`src/rtl/alu_arbiter.sv`:
```
// Round-robin arbiter that shares one registered 8-bit ALU between two requesters.
// Each accepted request takes 3 cycles; the response is routed back to its owner.
module alu_arbiter #(
  parameter int WIDTH = 8
) (
  input  logic             clk,
  input  logic             rst_n,
  input  logic             req0_valid,
  output logic             req0_ready,
  input  logic [WIDTH-1:0] req0_op1,
  input  logic [WIDTH-1:0] req0_op2,
  input  logic [1:0]       req0_fn,
  input  logic             req1_valid,
  output logic             req1_ready,
  input  logic [WIDTH-1:0] req1_op1,
  input  logic [WIDTH-1:0] req1_op2,
  input  logic [1:0]       req1_fn,
  output logic             rsp0_valid,
  output logic [WIDTH-1:0] rsp0_result,
  output logic             rsp0_zero,
  output logic             rsp0_err,
  output logic             rsp1_valid,
  output logic [WIDTH-1:0] rsp1_result,
  output logic             rsp1_zero,
  output logic             rsp1_err,
  output logic [WIDTH-1:0] alu_op1,
  output logic [WIDTH-1:0] alu_op2,
  output logic [1:0]       alu_fn,
  input  logic [WIDTH-1:0] alu_result,
  output logic             busy
);

  typedef enum logic [1:0] {IDLE, EXEC, CAPT} state_t;

  state_t           state, state_nxt;
  logic             last_grant;
  logic             owner_p0;
  logic             err_p0;
  logic             grant1;
  logic             accept;
  logic             any_valid;
  logic [WIDTH-1:0] sel_op1, sel_op2;
  logic [1:0]       sel_fn;
  logic             sel_dz;
  logic             capt0, capt1;

  function automatic logic [WIDTH-1:0] fmt_result(input logic err, input logic [WIDTH-1:0] res);
    return err ? {WIDTH{1'b1}} : res;
  endfunction

  function automatic logic fmt_zero(input logic err, input logic [WIDTH-1:0] res);
    return !err && (res == '0);
  endfunction

  assign any_valid = req0_valid | req1_valid;
  // last_grant == 0 means req0 won last time, so req1 takes a tie.
  assign grant1    = req1_valid & (~req0_valid | ~last_grant);

  assign sel_op1 = grant1 ? req1_op1 : req0_op1;
  assign sel_op2 = grant1 ? req1_op2 : req0_op2;
  assign sel_fn  = grant1 ? req1_fn  : req0_fn;
  assign sel_dz  = (sel_fn == 2'd3) && (sel_op2 == '0);

  always_ff @(posedge clk or negedge rst_n) begin
    if (!rst_n) state <= IDLE;
    else        state <= state_nxt;
  end

  always_comb begin
    state_nxt = state;
    case (state)
      IDLE:    if (any_valid) state_nxt = EXEC;
      EXEC:    state_nxt = CAPT;
      CAPT:    state_nxt = IDLE;
      default: state_nxt = IDLE;
    endcase
  end

  always_comb begin
    req0_ready = 1'b0;
    req1_ready = 1'b0;
    busy       = (state != IDLE);
    if (rst_n && state == IDLE) begin
      req0_ready = req0_valid & ~grant1;
      req1_ready = grant1;
    end
  end

  assign accept = req0_ready | req1_ready;
  assign capt0  = (state == CAPT) && !owner_p0;
  assign capt1  = (state == CAPT) &&  owner_p0;

  // Accept: load the ALU drive; a divide by zero is turned into 0 + op1 so the ALU never sees it.
  always_ff @(posedge clk or negedge rst_n) begin
    if (!rst_n) begin
      alu_op1    <= '0;
      alu_op2    <= '0;
      alu_fn     <= '0;
      owner_p0   <= 1'b0;
      err_p0     <= 1'b0;
      last_grant <= 1'b1;
    end else if (accept) begin
      alu_op1    <= sel_op1;
      alu_op2    <= sel_dz ? '0 : sel_op2;
      alu_fn     <= sel_dz ? 2'd0 : sel_fn;
      owner_p0   <= grant1;
      err_p0     <= sel_dz;
      last_grant <= grant1;
    end
  end

  // Capture: ALU result is valid in CAPT; route it to the owner only.
  always_ff @(posedge clk or negedge rst_n) begin
    if (!rst_n) begin
      rsp0_valid  <= 1'b0;
      rsp0_result <= '0;
      rsp0_zero   <= 1'b0;
      rsp0_err    <= 1'b0;
      rsp1_valid  <= 1'b0;
      rsp1_result <= '0;
      rsp1_zero   <= 1'b0;
      rsp1_err    <= 1'b0;
    end else begin
      rsp0_valid <= capt0;
      rsp1_valid <= capt1;
      if (capt0) begin
        rsp0_result <= fmt_result(err_p0, alu_result);
        rsp0_zero   <= fmt_zero(err_p0, alu_result);
        rsp0_err    <= err_p0;
      end
      if (capt1) begin
        rsp1_result <= fmt_result(err_p0, alu_result);
        rsp1_zero   <= fmt_zero(err_p0, alu_result);
        rsp1_err    <= err_p0;
      end
    end
  end

endmodule

```
`config.mk`:
```
export PLATFORM = asap7
export DESIGN_NAME = alu_arbiter
export DESIGN_NICKNAME = d
export VERILOG_FILES = /design/src/rtl/alu_arbiter.sv
export SDC_FILE = /design/constraint.sdc
export NUM_CORES = 1
export LEC_CHECK = 0
export BUFFER_PORTS_ARGS = -buffer_cell BUFx2_ASAP7_75t_R
export CAP_MARGIN = 20
export CORE_UTILIZATION = 37
export CORNER = TC
export DETAILED_ROUTE_END_ITERATION = 16
export SLEW_MARGIN = 20
export SYNTH_ARGS = -nofsm -noshare
export SYNTH_HDL_FRONTEND = slang
export SYNTH_SLANG_ARGS = --single-unit
```
`constraint.sdc`:
```
# times in ps, capacitances in fF
create_clock -name clk -period 483 [get_ports clk]
set_input_delay 24.15 -clock clk [delete_from_list [all_inputs] [get_ports clk]]
set_output_delay 24.15 -clock clk [all_outputs]
set_load 5 [all_outputs]
```
After elaboration in Yosys (flattened, before gate mapping). Cells that the tools add are included.

$add $sub $neg: 0. $mul: 0. Divide/modulo/power cells: 0. Magnitude comparators: 0. Equal/unequal tests: 4. Shift-type cells: 0. Muxes and demuxes: 10. Bitwise logic cells: 8. Reductions and logical operators: 11.

Operators with widths (number): $mux W8 (4); $logic_not A8 Y1 (2); $mux W2 (3); $logic_and A1 B1 Y1 (5); $eq A2 B2 Y1 const B (2); $pmux W2 S2 (1); $not A1 Y1 (3); $or A1 B1 Y1 (3); $and A1 B1 Y1 (2); $eq A2 B1 Y1 const B (1); $logic_not A1 Y1 (2); $logic_not A2 Y1 (1); $mux W1 (2); $ne A2 B2 Y1 const B (1); $reduce_bool A2 Y1 (1).

Flip-flop bits (word level): 45. Latch bits: 0. Bits in writable memories: 0. Memory bits (read-only): 0. Input bits: 48. Memories: 0.

Depth between registers and ports, before layout. Gate-level depths: netlist of run 1.

Depth after elaboration: 7. Mapped depth: 7. Depth with buffers taken out: 5.

Worst setup path after synthesis of run 1. OpenSTA, ideal clock, no wires.

Path type: register to register. Start point: register state[1]. End point: register alu_fn[0]. Library setup time: 19.6 ps. Arrival time: 220.9 ps. Required time: 463.4 ps. Setup slack: 242.5 ps. Cell stages (with the launch flop): 7. Period minus slack after synthesis: 240.5 ps. Cells stage by stage: DFFASRHQNx1 -> OA211x2 -> BUFx6f -> NAND2x2 -> BUFx3 -> AO21x2 -> OA211x2.

Cells in the longest elaborated chain, start to end: 4. Elaborated cells on any way between the ends: 5. Classes of those cells: mux (2); bitwise (1); reduce/logical (2).

Ends and longest elaborated chain: from (decl) (line 35) `state_t state, state_nxt;`; from (signal assigned) (line 66) `else state <= state_nxt;`; $logic_not A2 Y1 (*) (line 83) `if (rst_n && state == IDLE) begin`; $logic_and A1 B1 Y1 (*) (line 83); $mux W1 (line 83); $or A1 B1 Y1 (*) (line 89) `assign accept = req0_ready | req1_ready;`; to (signal assigned) (line 105) `alu_fn <= sel_dz ? 2'd0 : sel_fn;`; to (decl) (line 28) `output logic [1:0] alu_fn,`.

Mark *: on every way between the ends. The rest lies on a longest branch, timed or not. A chain may end at the register's enable or synchronous reset.

Worst setup path after layout of run 1.
Start point: register last_grant. End point: output port req0_ready.

Cells in the longest elaborated chain, start to end: 6.

Ends and longest elaborated chain: from (decl) (line 36) `logic last_grant;`; from (signal assigned) (line 108) `last_grant <= grant1;`; $not A1 Y1 (line 57) `assign grant1 = req1_valid & (~req0_valid | ~last_grant);`; $or A1 B1 Y1 (line 57); $and A1 B1 Y1 (line 57); $not A1 Y1 (line 84) `req0_ready = req0_valid & ~grant1;`; $and A1 B1 Y1 (line 84); $mux W1 (line 83); to (decl) (line 9) `output logic req0_ready,`.

Every way passes these cells.

==> run metrics, run 1 <==
fin crit period 304 ps; sequential fraction of the synthesis area 49.9%; H-tree levels 2; Critical Path, Cell by Cell OAI21x1, AND3x1, BUFx2; Sink Count 45; Avg WL per Cell 1.61 um; TritonCTS clock tree done; M4 usage 3.87%; WP data arrival 280 ps; Worst Skew 5.86 ps; M2 Use GR 14.6%; share of cells above drive strength 1 43.9%; RSZ-0062 raised after global routing no; Die Width 11.6 um; Clock Tree Buf Depth 2; Clock Latency Late Sink 56 ps; HP Class in -> reg; antenna viol nets, final 0; total design power 560 uW; GR peak layer M2; routing usage on M3 13.5%; Layout area overhead 31.1%; Synth Cell Area 34.2 um^2; CTS root buf BUFx2; total routed wirelength 745 um; leak pwr 30.4 nW; PnR worst setup slack 179 ps; post-synth top area cell DFFASRHQNx1; Warnings, synthesis 1; core footprint 90.3 um^2; top cells by area, synth DFFASRHQNx1, AND2x2, INVx1; Worst Path Required 459 ps; detailed-route DRC error count 0; outcome complete, no violations; Fill cells 519; Critical Path Sink Type output port; maximum VDD drop 2960 uV; crit path kind reg -> out; Avg Inst Size Synth 0.134 um^2; die area 135 um^2; Final setup viols 0; Unique masters post-synth 25; Final GP Congestion 0.519; total track usage 6.88%; PortBufs 90; first-pass GRT wire length 1210 um; Vias/cell 5.63; largest net degree at the start of global routing 28; Yosys top cell area share 49.9%; PwrDens 12500 nW/um^2; ANT cells 0; Die Y-Extent 11.6 um; critical path peak fanout 22; most frequent cells in the layout BUFx2, INVx1, DFFASRHQNx1, TIEHIx1, AND2x2; fmax 3290 MHz; via count 2601; fin nets 439; DP HPWL 578 um; GRT overflow 0; IO Pins 91; first drt pass iteration count 3; startpoint types flop; max_cap viols 0; crit-path max cell delay 79 ps; pre-CTS setup slack 209 ps; Starting Density 37.9%; WP buf/inv 1; Max Slew Vio Count 0; Iteration-0 DRC Markers 54; Least-Margin Pin Slew 145 ps; #FFs+latches synth 45; Setup TNS 0 ps; Gate Count Post-Synth 256; Post-CTS Setup Bufs 0; total CTS buffers 5; Top delay family on crit path flip-flops; Final Hold Vio Count 0; commonest non-fill, non-tap cell in the layout BUFx2; clock slew seen by the registers of the worst setup and hold paths 41 ps; Slew Limit Headroom 54.7%; FF-to-FF setup slack 202 ps; Tcrit/Tclk final 63.0%; vias in the first global route 2581; floorplan row count 35; CP max-delay cell DFFASRHQNx1
-- timing repair --
action,in CTS,in global routing
endpoints found under the hold margin,18,0
hold buffers,4,0
resized for setup,0,0
-- logic make-up (layout without fill, tap and decap cells) --
kind of cell / count (synthesis) / count (layout) / synth area share, %
buffers and inverters: 70 / 162 / 10.6
flip-flops: 45 / 45 / 49.9
AND/OR/NAND/NOR: 89 / 89 / 23.6
AO/OA/AOI/OAI: 51 / 51 / 15.9
other: 1 / 45 / 0.128
-- report_power, final --
group | switching, mW | internal, mW
logic | 0.177 | 0.121
registers | 0.0273 | 0.181
clock network | 0.0343 | 0.0204
-- registers in the layout, indices dropped and copies added, names as in the netlist --
| register | cells |
|---|---|
| alu_fn | 2 |
| state | 2 |
| rsp1_err | 1 |
| rsp0_valid | 1 |
| rsp1_zero | 1 |
| alu_op2 | 8 |
| alu_op1 | 8 |
| last_grant | 1 |
| owner_p0 | 1 |
| rsp1_valid | 1 |
| rsp1_result | 8 |
| rsp0_zero | 1 |
| rsp0_result | 8 |
| err_p0 | 1 |
| rsp0_err | 1 |
-- layout make-up --
class,count,area [um^2],share of cell area (%)
flip-flops and latches,45,17.1,38.0
multi-input cells,140,13.5,30.1
repair buffers,96,7.03,15.7
inverters,58,2.58,5.75
well taps,70,2.04,4.55
tie cells,45,1.97,4.39
clock buffers,7,0.612,1.37
clock inverters,1,0.0729,0.163
-- synthesized netlist by cell type --
master	instances
NOR2x1	2
INVx1	55
OR3x1	18
BUFx3	2
BUFx6f	2
AOI21x1	14
OAI22x1	1
NAND2x2	1
AO22x1	1
OA211x2	3
OR4x1	5
NAND2x1	6
OR2x2	2
TIEHIx1	1
OAI21x1	1
OR5x1	3
DFFASRHQNx1	45
AO21x2	1
INVx2	3
AND2x4	1
BUFx2	8
OA21x2	22
AND2x2	35
AND3x1	16
AO21x1	8
-- metal layers --
| layer | part of all wire [%] | routed length (um) |
|---|---|---|
| M6 | 0 | 0 |
| M2 | 37 | 273 |
| M3 | 45 | 338 |
| M4 | 14 | 102 |
| M7 | 0 | 0 |
| M5 | 4.2 | 31 |
-- worst reg2reg max path, stage by stage (launching register included) --
cell and delay, ps:
DFFASRHQNx1 79, OAI21x1 74, OR5x1 49, AO22x1 32
OA211x2 30
-- final timing paths --
| path | from | to | cells after the start |
|---|---|---|---|
| max | last_grant | req0_ready | 3 |
| min | alu_result[2] | rsp0_result[2] | 4 |
| max reg2reg | last_grant | alu_fn[0] | 4 |
| min reg2reg | rsp1_result[4] | rsp1_result[4] | 1 |
| max in group asynchronous | rst_n | alu_op1[7] | 5 |
| min in group asynchronous | rst_n | last_grant | 4 |
-- per-stage QoR --
step                      utilization, %  hold slack, ps  std cells  instance area [um^2]
after global placement              48.6            46.5        450                  43.9
after global routing                49.7           0.488        462                  44.8
after floorplan                        -           -2.52        300                  36.1
final                               49.7            3.90        462                  44.8
after detailed placement            48.6            46.5        450                  43.9
after CTS                           49.7            2.20        462                  44.8
Note: power is estimated with default switching activity, not from simulation.
==> run 2: changes to the inputs <==
==> constraint.sdc (replaced) <==
# times in ps, capacitances in fF
create_clock -name clk -period 266 [get_ports clk]
set_input_delay 13.3 -clock clk [delete_from_list [all_inputs] [get_ports clk]]
set_output_delay 13.3 -clock clk [all_outputs]
set_load 5 [all_outputs]
==> run 2 against run 1 <==
Compared with the run above: die area unchanged; largest cell class unchanged; via count up 3.4%; cell area is 4.6% higher; global-route usage increased by 0.075 points; critical path depth grew 3; largest power group unchanged.
==> run metrics, run 2 (synthesized netlist as in run 1, its figures left out) <==
Layout area overhead 37.0% (was 31.1%); Worst Path Required 316 ps (was 459 ps); WP data arrival 308 ps (was 280 ps); routing usage on M3 13.8% (was 13.5%); die area 135 um^2 (unchanged); Tcrit/Tclk final 97.2%; CP max-delay cell DFFASRHQNx1 (unchanged); fin crit period 259 ps; total routed wirelength 741 um (was 745 um); total track usage 6.96% (was 6.88%); core footprint 90.3 um^2 (unchanged); Iteration-0 DRC Markers 65 (was 54); Critical Path, Cell by Cell BUFx3, OAI21x1, BUFx3, OR5x1, AO22x1, OA211x2 (was OAI21x1, AND3x1, BUFx2); share of cells above drive strength 1 47.1% (was 43.9%); Least-Margin Pin Slew 108 ps (was 145 ps); Sink Count 45 (unchanged); Final setup viols 0 (unchanged); H-tree levels 2 (unchanged); Cell Count, Final, Fillers Out 486 (was 462); Clock Tree Buf Depth 2 (unchanged); Avg WL per Cell 1.52 um (was 1.61 um); M2 Use GR 14.8% (was 14.6%); floorplan row count 35 (unchanged); TritonCTS clock tree done (unchanged); max_cap viols 0 (unchanged); PwrDens 22200 nW/um^2 (was 12500 nW/um^2); via count 2689 (was 2601); clock slew seen by the registers of the worst setup and hold paths 39 ps (was 41 ps); antenna viol nets, final 0 (unchanged); Clock Latency Late Sink 54 ps (was 56 ps); fin nets 463 (was 439); detailed-route DRC error count 0 (unchanged); Hold Startpoint req0_op2[5] (was alu_result[2]); Critical Path Sink Type flop (was output port); hold path depth 4 (unchanged); fmax 3870 MHz; Slew Limit Headroom 66.3% (was 54.7%); maximum VDD drop 6140 uV (was 2960 uV); ANT cells 0 (unchanged); Die Y-Extent 11.6 um (unchanged); Starting Density 37.9% (unchanged); CP Depth 6 (was 3); CTS root buf BUFx2 (unchanged); crit-path max cell delay 67 ps (was 79 ps); total CTS buffers 5 (unchanged); R2R depth 6 (was 4); HP Class in -> reg (unchanged); GR peak layer M2 (unchanged); origin of the worst setup path last_grant (unchanged); GRT overflow 0 (unchanged); most frequent cells in the layout BUFx2, INVx1, DFFASRHQNx1, TIEHIx1, AND2x2 (unchanged); vias in the first global route 2675 (was 2581); startpoint types flop (unchanged); Worst Skew 5.59 ps (was 5.86 ps); Die Width 11.6 um (unchanged); DP HPWL 577 um (was 578 um); Max Slew Vio Count 0 (unchanged); Vias/cell 5.53 (was 5.63); critical path peak fanout 11 (was 22); first drt pass iteration count 3 (unchanged); outcome complete, no violations (unchanged); largest net degree at the start of global routing 37 (was 28); M4 usage 3.58% (was 3.87%); Crit path top cell by count BUFx3; IO Pins 91 (unchanged); first-pass GRT wire length 1230 um (was 1210 um); worst r2r src last_grant (unchanged); commonest non-fill, non-tap cell in the layout BUFx2 (unchanged); crit path kind reg -> reg (was reg -> out); leak pwr 33.1 nW (was 30.4 nW); Final Hold Vio Count 0 (unchanged); Final GP Congestion 0.516 (was 0.519); RSZ-0062 raised after global routing no (unchanged); Top delay family on crit path compound AO/OA/AOI/OAI gates (was flip-flops); WP buf/inv 2 (was 1); DP Cell Count 456 (was 450); PortBufs 90 (unchanged); Setup TNS 0 ps (unchanged)
## run 2: worst register-to-register path, stage delays in order, from the launching register on
cell	delay (ps)
DFFASRHQNx1	67
BUFx3	24
OAI21x1	14
BUFx3	30
OR5x1	49
AO22x1	35
OA211x2	36
## run 2: final timing paths
check / to / slack [ps]
min reg2reg: rsp0_result[0] / 55
min in group asynchronous: state[1] / 13
min: err_p0 / 4
max reg2reg: alu_fn[0] / 7
max: alu_fn[0] / 7
max in group asynchronous: alu_op2[3] / 201
## run 2: routing by layer
layer  wire length [um]  vias up
M1                    -     1078
M3                  341      158
M6                    0        0
M7                    0        -
M5                   32        0
M4                   80       37
M2                  287     1416
## run 2: per-stage QoR
stage	utilization, %	area (um^2)	total power [mW]	hold slack, ps	worst slack, ps
after CTS	51.7	46.7	1.05	2.07	3.67
after floorplan	-	36.1	0.802	-13.4	25.5
after global placement	49.2	44.5	0.939	24.1	19.6
after global routing	51.9	46.9	1.09	1.46	0.116
final	51.9	46.9	1.04	4.50	7.37
after detailed placement	49.2	44.5	0.942	23.4	20.0
## run 2: cell type report
| class | count | area (um^2) |
|---|---|---|
| Clock buffer | 7 | 0.612 |
| Clock inverter | 1 | 0.0729 |
| Fill cell | 561 | 43.4 |
| Inverter | 58 | 2.58 |
| Multi-Input combinational cell | 140 | 13.5 |
| Sequential cell | 45 | 17.1 |
| Tap cell | 70 | 2.04 |
| Tie cell | 45 | 1.97 |
| Timing Repair Buffer | 120 | 9.07 |
## run 2: what timing repair did
action / 4_1_cts / 5_1_grt
endpoints found under the setup margin: 2 / 1
pin swaps: 2 / 0
hold buffers: 17 / 0
gates cloned: 0 / 0
setup buffers: 3 / 2
resized for setup: 1 / 1
hold endpoints to repair: 27 / 0
## run 2: power by group
group | internal [mW] | switching, mW | total [mW]
Clock | 0.0370 | 0.0624 | 0.0994
Sequential | 0.328 | 0.0454 | 0.373
Combinational | 0.240 | 0.329 | 0.568
Total | 0.605 | 0.436 | 1.04
==> run 3: changes to the inputs <==
--- a/config.mk
+++ b/config.mk
@@ -7,9 +7,11 @@
 export LEC_CHECK = 0
 export BUFFER_PORTS_ARGS = -buffer_cell BUFx2_ASAP7_75t_R
 export CAP_MARGIN = 20
-export CORE_UTILIZATION = 37
+export CORE_ASPECT_RATIO = 0.7
+export CORE_UTILIZATION = 47
 export CORNER = TC
 export DETAILED_ROUTE_END_ITERATION = 16
+export PLACE_DENSITY = 0.79
 export SLEW_MARGIN = 20
 export SYNTH_ARGS = -nofsm -noshare
 export SYNTH_HDL_FRONTEND = slang
==> run 3 against run 2 <==
Compared with the run above: global-route usage up 1.6 points; clock skew grew 0.067 ps; power grew 0.49%; clock power about the same; cell area decreased by 1.2%; sequential cell count unchanged; die area decreased by 17%; hold slack got worse by 2.7 ps; sequential share of layout area up 0.42 points; register-to-register slack got worse by 3 ps; highest routed layer unchanged.
==> run metrics, run 3 (synthesized netlist as in run 1, its figures left out) <==
hold path depth 4 (unchanged); Layout Utilization 65.0% (was 51.9%); Sink Count 45 (unchanged); crit-path max cell delay 79 ps (was 67 ps); share of cells above drive strength 1 47.1% (unchanged); TritonCTS clock tree done (unchanged); floorplan row count 26 (was 35); Starting Density 48.0% (was 37.9%); Iteration-0 DRC Markers 17 (was 65); PortBufs 90 (unchanged); Die Width 12.2 um (was 11.6 um); Post-Layout Inst Area 46.3 um^2 (was 46.9 um^2); PwrDens 22600 nW/um^2 (was 22200 nW/um^2); CP max-delay cell DFFASRHQNx1 (unchanged); Final Hold Vio Count 0 (unchanged); leak pwr 33.0 nW (was 33.1 nW); Area after DPL 44.1 um^2 (was 44.5 um^2); Final GP Congestion 0.570 (was 0.516); commonest non-fill, non-tap cell in the layout BUFx2 (unchanged); maximum VDD drop 6950 uV (was 6140 uV); WP data arrival 298 ps (was 308 ps); hold_ws 1.84 ps (was 4.50 ps); Slew Limit Headroom 74.9% (was 66.3%); H-tree levels 2 (unchanged); first-pass GRT wire length 1240 um (was 1230 um); Worst Path Required 302 ps (was 316 ps); Clock Latency Late Sink 56 ps (was 54 ps); FF-to-FF setup slack 5 ps (was 7 ps); Setup TNS 0 ps (unchanged); DP HPWL 618 um (was 577 um); GRT overflow 0 (unchanged); fin nets 463 (unchanged); Critical Path, Cell by Cell OA21x2, BUFx4f, OR4x1, AO21x2, BUFx2, OAI22x1 (was BUFx3, OAI21x1, BUFx3, OR5x1, AO22x1, OA211x2); Die Y-Extent 9.14 um (was 11.6 um); Layout area overhead 35.5% (was 37.0%); RSZ-0062 raised after global routing yes (was no); Final setup viols 0 (unchanged); worst r2r src last_grant (unchanged); clock slew seen by the registers of the worst setup and hold paths 43 ps (was 39 ps); crit path kind reg -> reg (unchanged); core footprint 71.3 um^2 (was 90.3 um^2); IO Pins 91 (unchanged); max_cap viols 0 (unchanged); origin of the worst setup path last_grant (unchanged); startpoint types flop (unchanged); critical path peak fanout 11 (unchanged); vias in the first global route 2693 (was 2675); Vias/cell 6.00 (was 5.53); antenna viol nets, final 0 (unchanged); Max Slew Vio Count 0 (unchanged); first drt pass iteration count 3 (unchanged); outcome complete, no violations (unchanged); CTS root buf BUFx2 (unchanged); Worst Hold Endpoint err_p0 (unchanged); Hold Startpoint req1_op2[5] (was req0_op2[5]); fmax 3830 MHz (was 3870 MHz); Worst Skew 5.66 ps (was 5.59 ps); Least-Margin Pin Slew 80.2 ps (was 108 ps); Critical Path Sink Type flop (unchanged); largest net degree at the start of global routing 24 (was 37); fin crit period 261 ps (was 259 ps); R2R depth 6 (unchanged); via count 2808 (was 2689); worst r2r dst err_p0 (was alu_fn[0]); Avg WL per Cell 1.67 um (was 1.52 um); HP Class in -> reg (unchanged); most frequent cells in the layout BUFx2, INVx1, DFFASRHQNx1, TIEHIx1, AND2x2 (unchanged); Tcrit/Tclk final 98.2% (was 97.2%); detailed-route DRC error count 0 (unchanged); Fill cells 418 (was 561); Clock Tree Buf Depth 2 (unchanged); total routed wirelength 780 um (was 741 um); die area 111 um^2 (was 135 um^2); total track usage 8.53% (was 6.96%); total design power 1.05 mW (was 1.04 mW); total CTS buffers 5 (unchanged); ANT cells 0 (unchanged)
-- run 3: cell types whose count changed in the layout (fill, tap and decap cells not counted), sizes merged --
cell	delta
BUF	-1
INV	+1
-- run 3: cell type report --
class                   instances  area, um^2  area share, %
multi-input cells             140        13.5           29.1
clock buffers                   6       0.539           1.16
tie cells                      45        1.97           4.25
clock inverters                 2       0.160          0.346
inverters                      58        2.58           5.57
repair buffers                120        9.04           19.5
well taps                      52        1.52           3.27
flip-flops and latches         45        17.1           36.8
-- run 3: power by group --
part,internal (mW),switching (mW),total [mW]
logic,0.237,0.333,0.570
clock network,0.0352,0.0666,0.102
registers,0.328,0.0461,0.374
-- run 3: worst max path at each step --
| stage | endpoint | slack, ps | depth (start not counted) |
|---|---|---|---|
| after global routing | err_p0 | -0.6 | 6 |
| final | err_p0 | 5 | 6 |
| after detailed placement | alu_fn[1] | 22 | 5 |
| after global placement | err_p0 | 27 | 4 |
| after CTS | req1_ready | 0.3 | 4 |
| after floorplan | alu_fn[0] | 26 | 6 |
-- run 3: routing by layer --
layer / part of all wire, % / global-route usage [%] / wire [um] / vias up
M7: 0 / 0 / 0 / -
M6: 0 / 0 / 0 / 0
M5: 6.3 / 3.97 / 49 / 0
M4: 12 / 3.72 / 96 / 58
M3: 42 / 14.9 / 330 / 220
M2: 39 / 19.7 / 303 / 1452
M1: - / - / - / 1078
-- run 3: critical path, delay by kind of cell, from the launching register on --
family,cells,cell delay [ps]
DFF,1,79
AOI/OAI and AO/OA,3,75
buffers and inverters,2,45
and+or+nand+nor,1,40
-- run 3: repair_timing --
item	in CTS	in global routing
hold buffers	17	0
pin swaps	2	1
setup endpoints to repair	2	2
gates resized for setup	0	4
setup buffers	2	0
hold endpoints to repair	42	0
-- run 3: metrics by stage --
stage                     cells  setup slack (ps)
after floorplan             300              25.5
after global routing        468            -0.597
after global placement      441              27.1
after detailed placement    441              21.7
final                       468              4.87
after CTS                   468             0.289
